## src/rtl/alu_pkg.sv

```systemverilog
// Shared definitions for the two-requester ALU arbiter: op encoding, legality check, FSM states.
package alu_pkg;

    typedef enum logic [2:0] {
        ALU_AND = 3'd0,
        ALU_OR  = 3'd1,
        ALU_ADD = 3'd2,
        ALU_SUB = 3'd6,
        ALU_SLT = 3'd7
    } alu_op_e;

    typedef enum logic [1:0] {
        ST_IDLE = 2'd0,
        ST_EXEC = 2'd1,
        ST_RESP = 2'd2
    } state_e;

    // Callers zero-extend their select field so one check serves any SWIDTH.
    function automatic logic is_legal_op(input logic [31:0] sel);
        logic legal;
        legal = 1'b0;
        if (sel == 32'(ALU_AND) || sel == 32'(ALU_OR) || sel == 32'(ALU_ADD) ||
            sel == 32'(ALU_SUB) || sel == 32'(ALU_SLT))
            legal = 1'b1;
        return legal;
    endfunction

endpackage

```

## src/rtl/alu_rr_arb.sv

```systemverilog
// Two-way round-robin arbiter; last_grant holds the ID of the most recent winner.
module alu_rr_arb (
    input  logic clk,
    input  logic rst_n,
    input  logic req0_valid,
    input  logic req1_valid,
    input  logic update,
    output logic grant0,
    output logic grant1
);

    logic last_grant;

    always_comb begin
        grant0 = req0_valid && (!req1_valid || last_grant);
        grant1 = req1_valid && (!req0_valid || !last_grant);
    end

    // Reset value 1 lets requester 0 win the first contention.
    always_ff @(posedge clk or negedge rst_n) begin
        if (!rst_n)
            last_grant <= 1'b1;
        else if (update)
            last_grant <= grant1;
    end

endmodule

```

## src/rtl/alu_arbiter.sv

```systemverilog
// Shares one external ALU between two requesters, one operation outstanding at a time.
//   state   | meaning
//   IDLE    | grant a requester and accept its operation
//   EXEC    | latched operands drive the ALU; result captured this cycle
//   RESP    | rsp_valid to owner, result held until owner's rsp_ready
module alu_arbiter
    import alu_pkg::*;
#(
    parameter int DWIDTH = 32,
    parameter int SWIDTH = 3
) (
    input  logic              clk,
    input  logic              rst_n,
    input  logic              req0_valid,
    input  logic              req1_valid,
    output logic              req0_ready,
    output logic              req1_ready,
    input  logic [SWIDTH-1:0] req0_sel,
    input  logic [SWIDTH-1:0] req1_sel,
    input  logic [DWIDTH-1:0] req0_src1,
    input  logic [DWIDTH-1:0] req0_src2,
    input  logic [DWIDTH-1:0] req1_src1,
    input  logic [DWIDTH-1:0] req1_src2,
    output logic              rsp0_valid,
    output logic              rsp1_valid,
    input  logic              rsp0_ready,
    input  logic              rsp1_ready,
    output logic [DWIDTH-1:0] rsp_res,
    output logic              rsp_zero,
    output logic              rsp_err,
    output logic [SWIDTH-1:0] alu_sel,
    output logic [DWIDTH-1:0] alu_src1,
    output logic [DWIDTH-1:0] alu_src2,
    input  logic [DWIDTH-1:0] alu_res,
    input  logic              alu_res_is_0
);

    state_e            state, state_nxt;
    logic              grant0, grant1;
    logic              accept, exec;
    logic              legal;
    logic [SWIDTH-1:0] sel_mux;
    logic [DWIDTH-1:0] src1_mux, src2_mux;

    logic              owner_q;
    logic [SWIDTH-1:0] sel_q;
    logic [DWIDTH-1:0] src1_q, src2_q, res_q;
    logic              zero_q, err_q;

    alu_rr_arb u_arb (
        .clk        (clk),
        .rst_n      (rst_n),
        .req0_valid (req0_valid),
        .req1_valid (req1_valid),
        .update     (accept),
        .grant0     (grant0),
        .grant1     (grant1)
    );

    assign sel_mux  = grant1 ? req1_sel  : req0_sel;
    assign src1_mux = grant1 ? req1_src1 : req0_src1;
    assign src2_mux = grant1 ? req1_src2 : req0_src2;
    assign legal    = is_legal_op(32'(sel_mux));

    always_ff @(posedge clk or negedge rst_n) begin
        if (!rst_n)
            state <= ST_IDLE;
        else
            state <= state_nxt;
    end

    // Ready is qualified by rst_n so nothing is offered while reset is held.
    always_comb begin
        state_nxt  = state;
        req0_ready = 1'b0;
        req1_ready = 1'b0;
        rsp0_valid = 1'b0;
        rsp1_valid = 1'b0;
        accept     = 1'b0;
        exec       = 1'b0;
        case (state)
            ST_IDLE: begin
                req0_ready = grant0 && rst_n;
                req1_ready = grant1 && rst_n;
                accept     = (grant0 || grant1) && rst_n;
                if (accept)
                    state_nxt = legal ? ST_EXEC : ST_RESP;
            end
            ST_EXEC: begin
                exec      = 1'b1;
                state_nxt = ST_RESP;
            end
            ST_RESP: begin
                rsp0_valid = !owner_q;
                rsp1_valid = owner_q;
                if (owner_q ? rsp1_ready : rsp0_ready)
                    state_nxt = ST_IDLE;
            end
            default: state_nxt = ST_IDLE;
        endcase
    end

    // Illegal ops leave the ALU operand registers untouched and answer with an error.
    always_ff @(posedge clk or negedge rst_n) begin
        if (!rst_n) begin
            owner_q <= 1'b0;
            sel_q   <= '0;
            src1_q  <= '0;
            src2_q  <= '0;
            res_q   <= '0;
            zero_q  <= 1'b0;
            err_q   <= 1'b0;
        end else begin
            if (accept) begin
                owner_q <= grant1;
                if (legal) begin
                    sel_q  <= sel_mux;
                    src1_q <= src1_mux;
                    src2_q <= src2_mux;
                end else begin
                    res_q  <= '0;
                    zero_q <= 1'b0;
                    err_q  <= 1'b1;
                end
            end
            if (exec) begin
                res_q  <= alu_res;
                zero_q <= alu_res_is_0;
                err_q  <= 1'b0;
            end
        end
    end

    assign alu_sel  = sel_q;
    assign alu_src1 = src1_q;
    assign alu_src2 = src2_q;
    assign rsp_res  = res_q;
    assign rsp_zero = zero_q;
    assign rsp_err  = err_q;

endmodule

```

## config.mk

```make
export PLATFORM = asap7
export DESIGN_NAME = alu_arbiter
export DESIGN_NICKNAME = d
export VERILOG_FILES = /design/src/rtl/alu_pkg.sv /design/src/rtl/alu_rr_arb.sv /design/src/rtl/alu_arbiter.sv
export SDC_FILE = /design/constraint.sdc
export NUM_CORES = 1
export LEC_CHECK = 0
export BUFFER_PORTS_ARGS = -buffer_cell BUFx2_ASAP7_75t_R
export CORE_ASPECT_RATIO = 2
export CORE_MARGIN = 2
export CORE_UTILIZATION = 45
export CORNER = WC
export CTS_CLUSTER_SIZE = 20
export DETAILED_ROUTE_END_ITERATION = 10
export PLACE_DENSITY = 0.78
export SYNTH_ARGS = -nofsm -noshare
export SYNTH_HDL_FRONTEND = slang
export SYNTH_HIERARCHICAL = 1
export SYNTH_MINIMUM_KEEP_SIZE = 0
export SYNTH_SLANG_ARGS = --single-unit
```

## constraint.sdc

```tcl
# times in ps, capacitances in fF
create_clock -name clk -period 500 [get_ports clk]
set_input_delay 100 -clock clk [delete_from_list [all_inputs] [get_ports clk]]
set_output_delay 100 -clock clk [all_outputs]
set_load 1 [all_outputs]
```

==> results.json, run 1 <==
{
  "area_growth_pct": 32.1,
  "cts_sinks": 105,
  "cts_tree": "built",
  "synth_ff_type": "DFFASRHQNx1",
  "drtAntennaViolNets": 0,
  "dp_hpwl_mm": 1.96,
  "root_buffer": "BUFx4",
  "fin_nets": 1177,
  "clk_path_buf_depth": 2,
  "fin_ws_ps": 12.0,
  "cp_max_fo": 20,
  "htree_num_levels": 3,
  "arrival_ps": 578,
  "final_cells": 1151,
  "mappedNetlistArea_sq_um": 85.6,
  "status": "finished, final reports clean",
  "wl_per_cell_microns": 2.15,
  "final_common_cell": "BUFx2",
  "cts.clk_slew.worst_paths_ps": 44,
  "grt_first_pass_wirelength_mm": 3.69,
  "firstDrtPassIters": 3,
  "fin_util_pct": 61.0,
  "drv_slew": 0,
  "whs_ps": 43.4,
  "hold_class": "in2reg",
  "fin_crit_sh_pct": 97.6,
  "cts-buffers-inserted": 9,
  "io-pin-count": 278,
  "die_w_microns": 13.8,
  "finalSetupViolCount": 0,
  "placedCellCount": 1131,
  "synth_top_area_share_pct": 46.5,
  "drv_cap": 0,
  "grt_usage_pct": 9.00,
  "layout-drive-gt1-share_pct": 50.0,
  "worstMarginPinSlew_ps": 223,
  "via_per_inst": 6.05,
  "place_congestion": 0.563,
  "crit_path_end_kind": "flop",
  "syn_inst": 662,
  "place_area_sq_um": 110,
  "netlist_top_cells_area": "DFFASRHQNx1 46%, AO21x1 17%, OA21x2 8.3%",
  "powerDensity_nw_per_um2": 9330,
  "layout_common_cells": "292 x BUFx2, 166 x AO21x1, 110 x INVx1",
  "dp_slack_ps": -15.1,
  "remaining_drc_errors": 0,
  "yosysTopAreaCell": "DFFASRHQNx1",
  "ys_seq_area_share_pct": 46.5,
  "num_rows": 71,
  "io_buffers": 277,
  "dieHeight_microns": 23.5,
  "tns_ps": 0,
  "overflow": 0,
  "fmax_ghz": 2.05,
  "insertion_delay_ps": 98,
  "cellLeakagePower_nw": 1090,
  "synth_area_per_cell_sq_um": 0.129,
  "fin_area_sq_um": 113,
  "ys_warn_count": 33,
  "period_needed_ps": 488,
  "fillCellCount": 1001,
  "drt_iter0_drc": 217,
  "totalPowerFinal_mw": 1.06,
  "start_util_pct": 46.2,
  "synth_seq_cells": 105,
  "grt_pass1_vias": 6604,
  "async_flop_share_pct": 100,
  "start_kind": "flop",
  "grt_max_degree": 75,
  "vdd_drop_max_mv": 3.11,
  "fin_skew_ps": 7.38,
  "insertedDiodeCount": 0,
  "cp.required_ps": 590,
  "relSlewSlack_pct": 30.4,
  "ys_types": 21,
  "worstSetupPathType": "reg2reg",
  "dieArea_sq_um": 323,
  "coreArea_sq_um": 185,
  "wl_mm": 2.47,
  "finalHoldViolCount": 0,
  "vias": 6965
}
-- cell type report --
cell class	instances	area [sq um]	area share (%)
Clock inverter	3	0.262	0.232
Multi-Input combinational cell	361	34.1	30.1
Timing Repair Buffer	310	23.7	21.0
Inverter	112	4.94	4.37
Sequential cell	105	39.8	35.2
Tie cell	105	4.59	4.06
Tap cell	142	4.14	3.66
Clock buffer	13	1.55	1.37
-- registers in the layout (all words and copies together) (netlist names) --
| name | flops |
|---|---|
| alu_sel | 3 |
| rsp_zero | 1 |
| rsp_res | 32 |
| u_arb/last_grant | 1 |
| alu_src2 | 32 |
| owner_q | 1 |
| rsp_err | 1 |
| alu_src1 | 32 |
| state | 2 |
-- synth_stat cells (all sizes together) (2+ instances only) --
| library cell | instances |
|---|---|
| OA21 | 70 |
| NAND2 | 6 |
| OA211 | 34 |
| OAI21 | 2 |
| TIEHI | 2 |
| AND3 | 3 |
| AND2 | 68 |
| DFFASRHQN | 105 |
| AO21 | 168 |
| BUF | 82 |
| INV | 112 |
| AOI21 | 6 |
-- cells by family after synthesis --
group / share of synthesized area [%]
buffers and inverters: 13.7
other: 0.102
flip-flops: 46.5
AO/OA/AOI/OAI: 31.6
AND/OR/NAND/NOR: 8.14
-- where the power goes --
part           switching, mW  internal, mW  leakage (nW)
clock network         0.0623        0.0465          30.9
registers             0.0304         0.345           264
logic                  0.248         0.322           794
-- worst paths after layout --
path                                       start                to  slack, ps  cells past startpoint
min in group asynchronous                  rst_n      alu_src2[28]         76                      2
worst max-delay path            u_arb/last_grant       rsp_res[11]         12                      8
worst min-delay path                 alu_res[24]       rsp_res[24]         43                      2
worst min register to register           rsp_err           rsp_err         84                      1
max in group asynchronous                  rst_n  u_arb/last_grant        152                      3
worst max register to register  u_arb/last_grant       rsp_res[11]         12                      8
-- metal layers --
metal / wire, microns / track usage (%) / share of wire, %
M7: 0 / 0 / 0
M6: 0 / 0 / 0
M5: 206 / 5.02 / 8.3
M4: 369 / 5.42 / 15
M3: 1120 / 17.3 / 45
M2: 776 / 16.7 / 31
-- critical path: stages, from the launching register on --
cell and delay, ps:
DFFASRHQNx1 99, OA21x2 46, BUFx2 44, AND2x4 35, AO21x1 36, OR3x2 66
AO21x2 53, BUFx6f 37, OA211x2 61
-- repair_timing --
action	CTS	global route
setup buffers	2	0
hold buffers	0	0
setup endpoints to repair	1	67
pin swaps	1	2
gates resized for setup	4	12
cloned	1	1
No activity file was read; power rests on OpenSTA's default activity.
==> inputs of run 2 (changes only) <==
- ABC_AREA: not set -> 1
- PLACE_DENSITY: 0.78 -> 0.79
==> results.json, run 2 <==
{
  "drv_slew": 0,
  "ys_warn_count": 33,
  "grt_max_degree": 64,
  "clk_path_buf_depth": 2,
  "fin_nets": 1192,
  "fin_skew_ps": 6.78,
  "dp_slack_ps": -9.96,
  "io-pin-count": 278,
  "totalPowerFinal_mw": 0.905,
  "finalHoldViolCount": 0,
  "layout_common_cells": "292 x BUFx2, 114 x INVx1, 108 x NAND2x1",
  "worstSetupPathType": "reg2out",
  "fmax_ghz": 2.08,
  "drv_cap": 0,
  "insertion_delay_ps": 98,
  "critical_path.top_delay_family": "flip-flops",
  "cp_max_fo": 15,
  "fillCellCount": 1051,
  "hold_class": "in2async",
  "cellLeakagePower_nw": 1190,
  "r2r_slack_ps": 30,
  "grt_first_pass_wirelength_mm": 3.37,
  "root_buffer": "BUFx4",
  "powerDensity_nw_per_um2": 7860,
  "layout-drive-gt1-share_pct": 39.3,
  "grt_pass1_vias": 6308,
  "netlist_top_cells_area": "DFFASRHQNx1 48%, OAI21x1 15%, NAND2x1 11%",
  "dp_hpwl_mm": 1.94,
  "wl_per_cell_microns": 1.91,
  "dieHeight_microns": 23.3,
  "grt_usage_pct": 8.50,
  "cp_slowest_cell": "DFFASRHQNx1",
  "fin_ws_ps": 19.9,
  "synth_ff_type": "DFFASRHQNx1",
  "yosys-top-cells-count": "116 x INVx1, 108 x NAND2x1, 105 x DFFASRHQNx1, 105 x OAI21x1",
  "synth_top_area_share_pct": 47.7,
  "final_cells": 1164,
  "r2r_start": "u_arb/last_grant",
  "top_usage_layer": "M3",
  "drtAntennaViolNets": 0,
  "yosysTopAreaCell": "DFFASRHQNx1",
  "num_rows": 70,
  "wl_mm": 2.23,
  "gr-usage-m4_pct": 5.28,
  "area_growth_pct": 37.8,
  "remaining_drc_errors": 0,
  "grt.m3_usage_pct": 16.9,
  "overflow": 0,
  "crit_chain": "OAI21x1 > INVx3 > BUFx6f > AND3x1 > BUFx2",
  "path_depth": 5,
  "cp.required_ps": 400,
  "insertedDiodeCount": 0,
  "worst-path-buf-inv": 3,
  "cts.clk_slew.worst_paths_ps": 45,
  "yosysMostFrequentCell": "INVx1",
  "status": "finished, final reports clean",
  "vias": 6507,
  "crit_path_max_incr_delay_ps": 105,
  "m2_usage_pct": 14.4,
  "relSlewSlack_pct": 35.0,
  "placedCellCount": 1146,
  "vdd_drop_max_mv": 2.40,
  "ys_seq_area_share_pct": 47.7,
  "via_per_inst": 5.59,
  "final_common_cell": "BUFx2",
  "arrival_ps": 380,
  "drt_iter0_drc": 120,
  "rr_worst_depth": 11,
  "cts_resized": 0,
  "firstDrtPassIters": 4,
  "mappedNetlistArea_sq_um": 83.5,
  "synth_seq_cells": 105,
  "die_w_microns": 13.6,
  "syn_inst": 628,
  "start_util_pct": 46.2,
  "place_congestion": 0.573,
  "coreArea_sq_um": 181,
  "htree_num_levels": 3,
  "ys_types": 20,
  "cts_sinks": 105,
  "async_flop_share_pct": 100,
  "io_buffers": 277,
  "reg2reg_to": "alu_src2[13]",
  "cts-buffers-inserted": 9,
  "crit_path_end_kind": "output port",
  "cts_tree": "built",
  "period_needed_ps": 480,
  "tns_ps": 0,
  "dieArea_sq_um": 317,
  "worstMarginPinSlew_ps": 208,
  "fin_crit_sh_pct": 96.0,
  "rsz0062_at_grt": "false",
  "start_kind": "flop",
  "synth_area_per_cell_sq_um": 0.133,
  "finalSetupViolCount": 0
}
run 2: changes by cell type in the layout (fill, tap and decap cells not counted), sizes merged, moves of 34 or more:
cell | before | now
OAI21 | 2 | 105
OA21 | 70 | 1
OA211 | 34 | 0
AO21 | 168 | 66
NAND2 | 6 | 108
run 2: how the worst max path moves through the flow:
stage	from	end	slack, ps
floorplan	u_arb/last_grant	alu_src2[22]	2
global placement	req0_valid	alu_src2[14]	-6
detailed placement	req0_valid	alu_src2[13]	-10
CTS	u_arb/last_grant	req1_ready	8
global route	u_arb/last_grant	req1_ready	1
finish	u_arb/last_grant	req1_ready	20
run 2: routing by layer:
layer | vias up | part of all wire (%) | routed length [microns]
M1 | 2592 | - | -
M5 | 0 | 11 | 240
M2 | 3319 | 29 | 637
M3 | 438 | 46 | 1020
M4 | 158 | 15 | 332
M6 | 0 | 0 | 0
M7 | - | 0 | 0
run 2: final cells by class:
| type | count | area [sq um] | area share (%) |
|---|---|---|---|
| tap | 140 | 4.08 | 3.55 |
| tie | 105 | 4.59 | 3.99 |
| clock buffer | 11 | 1.33 | 1.15 |
| timing repair buffer | 313 | 24.1 | 21.0 |
| inverter | 118 | 5.25 | 4.56 |
| sequential | 105 | 39.8 | 34.6 |
| clock inverter | 5 | 0.437 | 0.380 |
| multi-input combinational | 367 | 35.4 | 30.8 |
run 2: what timing repair did:
action | CTS | global route
hold endpoints to repair | 11 | 0
setup buffers | 0 | 1
hold buffers | 1 | 0
setup endpoints to repair | 0 | 5
run 2: logic make-up after synthesis:
| group | count (synthesis) | synth area share (%) |
|---|---|---|
| AND/OR/NAND/NOR | 189 | 19.8 |
| AO/OA/AOI/OAI | 178 | 22.6 |
| buffers and inverters | 154 | 9.81 |
| flip-flops | 105 | 47.7 |
| other | 2 | 0.105 |
run 2: worst reg2reg max path, stage delays in order, from the launching register on:
cell         delay (ps)
DFFASRHQNx1         105
OAI21x1              36
INVx3                30
NAND2x1              34
INVx1                20
NOR2x1               26
NAND2x1              23
AOI21x1              39
BUFx6f               46
BUFx6f               44
NAND2x1              23
OAI21x1              14
run 2: report_power, final:
group          switching [mW]  internal [mW]  leakage [nW]
clock network          0.0642         0.0428          30.4
registers              0.0695          0.318           235
logic                   0.205          0.203           922
total                   0.339          0.565          1190
run 2: metrics by stage:
| step | util (%) | cell area, sq um | hold WS, ps |
|---|---|---|---|
| final | 63.7 | 115 | 18.3 |
| after global routing | 63.7 | 115 | 10.5 |
| after CTS | 63.7 | 115 | 15.3 |
| after detailed placement | 62.6 | 113 | 81.9 |
| after global placement | 62.6 | 113 | 80.9 |
| after floorplan | - | 88.0 | 57.2 |
==> inputs of run 3 (changes only) <==
- clock period: 500 -> 430 ps (I/O delays scaled with it)
==> results.json, run 3 (synthesis gave the netlist of run 2 again) <==
{
  "gr-usage-m4_pct": 5.46,
  "placedCellCount": 1148,
  "drt_iter0_drc": 105,
  "layout_common_cells": "295 x BUFx2, 112 x INVx1, 105 x OAI21x1, 105 x DFFASRHQNx1, 105 x TIEHIx1",
  "route.m3.wl_mm": 1.18,
  "fin_util_pct": 68.6,
  "drv_cap": 0,
  "endpoint": "alu_src2[14]",
  "fin_ws_ps": -43.9,
  "fin_nets": 1220,
  "remaining_drc_errors": 0,
  "status": "finished, violations left",
  "grt_pass1_vias": 6486,
  "dp_slack_ps": -67.0,
  "clk_path_buf_depth": 2,
  "htree_num_levels": 3,
  "m2_usage_pct": 14.7,
  "cp_max_fo": 10,
  "insertedDiodeCount": 0,
  "via_per_inst": 5.71,
  "place_congestion": 0.567,
  "drtAntennaViolNets": 0,
  "layout-drive-gt1-share_pct": 45.6,
  "rsz0062_at_grt": "true",
  "area_growth_pct": 48.4,
  "finalSetupViolCount": 103,
  "r2r_slack_ps": -44,
  "hold_class": "in2reg",
  "powerDensity_nw_per_um2": 9070,
  "insertion_delay_ps": 97,
  "die_w_microns": 13.6,
  "firstDrtPassIters": 2,
  "cts_sinks": 105,
  "fin_skew_ps": 7.77,
  "reg2reg_to": "alu_src2[14]",
  "grt_first_pass_wirelength_mm": 3.48,
  "cp_common_cell": "OAI21x1",
  "io_buffers": 277,
  "fin_crit_sh_pct": 110,
  "fin_area_sq_um": 124,
  "start_util_pct": 46.2,
  "root_buffer": "BUFx4",
  "tns_ps": -3445,
  "start_kind": "flop",
  "r2r_start": "u_arb/last_grant",
  "vdd_drop_max_mv": 3.17,
  "wirelength_m2_microns": 671,
  "grt_usage_pct": 8.84,
  "cts-buffers-inserted": 9,
  "place_area_sq_um": 114,
  "hp-start": "alu_res[14]",
  "cts_tree": "built",
  "crit_path_end_kind": "flop",
  "worst-path-buf-inv": 6,
  "arrival_ps": 540,
  "top_usage_layer": "M3",
  "overflow": 0,
  "worstMarginPinSlew_ps": 220,
  "relSlewSlack_pct": 31.3,
  "cp-startpoint": "u_arb/last_grant",
  "wl_per_cell_microns": 2.00,
  "dp_hpwl_mm": 1.92,
  "num_rows": 70,
  "dieArea_sq_um": 317,
  "grt.m3_usage_pct": 18.5,
  "grt_max_degree": 81,
  "period_needed_ps": 474,
  "io-pin-count": 278,
  "failed_checks": "setup timing",
  "cp_slowest_cell": "DFFASRHQNx1",
  "cts.clk_slew.worst_paths_ps": 42,
  "worstSetupPathType": "reg2reg",
  "rr_worst_depth": 12,
  "cellLeakagePower_nw": 1440,
  "critical_path.top_delay_family": "buffers and inverters",
  "wl_mm": 2.38,
  "wl_m4_microns": 320,
  "coreArea_sq_um": 181,
  "finalHoldViolCount": 0,
  "fmax_ghz": 2.11,
  "crit_path_max_incr_delay_ps": 103,
  "cp.required_ps": 496,
  "path_depth": 12,
  "drv_slew": 0,
  "crit_chain": "OAI21x1 > INVx3 > BUFx6f > BUFx6f > OAI21x1 > OAI21x1 > AOI21x1 > BUFx6f > BUFx12f > BUFx12f > NAND2x1 > OAI21x1",
  "final_common_cell": "BUFx2",
  "vias": 6797,
  "final_cells": 1191,
  "dieHeight_microns": 23.3
}
-- run 3: what timing repair did --
item	4_1_cts	5_1_grt
setup buffers	8	8
cloned	9	4
hold buffers	0	0
pin swaps	2	9
setup endpoints to repair	102	105
resized for setup	53	53
-- run 3: power breakdown --
group          switching [mW]  internal [mW]
combinational           0.264          0.280
clock                  0.0697         0.0582
sequential             0.0802          0.370
-- run 3: worst min-delay path, delay by kind of cell --
kind,cells,cell delay (ps)
buffers and inverters,1,24
and+or+nand+nor,1,18
AOI/OAI and AO/OA,1,12
-- run 3: stage by stage --
stage          power [mW]  hold slack [ps]
3_5_place_dp        0.948             81.9
6_report             1.12             14.7
5_1_grt              1.18             5.67
4_1_cts              1.11             9.45
3_3_place_gp        0.940             81.0
2_1_floorplan       0.747             43.2
-- run 3: cell type report --
class                           count  area [sq um]
Multi-Input combinational cell    367          38.2
Clock inverter                      1        0.0875
Inverter                          118          5.29
Fill cell                         943          56.7
Clock buffer                       14          1.72
Timing Repair Buffer              341          30.1
Tie cell                          105          4.59
Sequential cell                   105          39.8
Tap cell                          140          4.08
-- run 3: how the worst min path moves through the flow --
stage                             to  slack [ps]  cells past startpoint
floorplan           u_arb/last_grant          43                      0
CTS                      rsp_res[17]           9                      3
detailed placement       alu_src1[5]          82                      1
global placement          rsp_res[4]          81                      1
global route             rsp_res[23]           6                      3
finish                   rsp_res[14]          15                      3
-- run 3: layer usage --
metal,vias up,share of wire (%)
M1,2647,-
M2,3531,28
M3,467,49
M4,152,13
M5,0,8.9
M6,0,0
M7,-,0
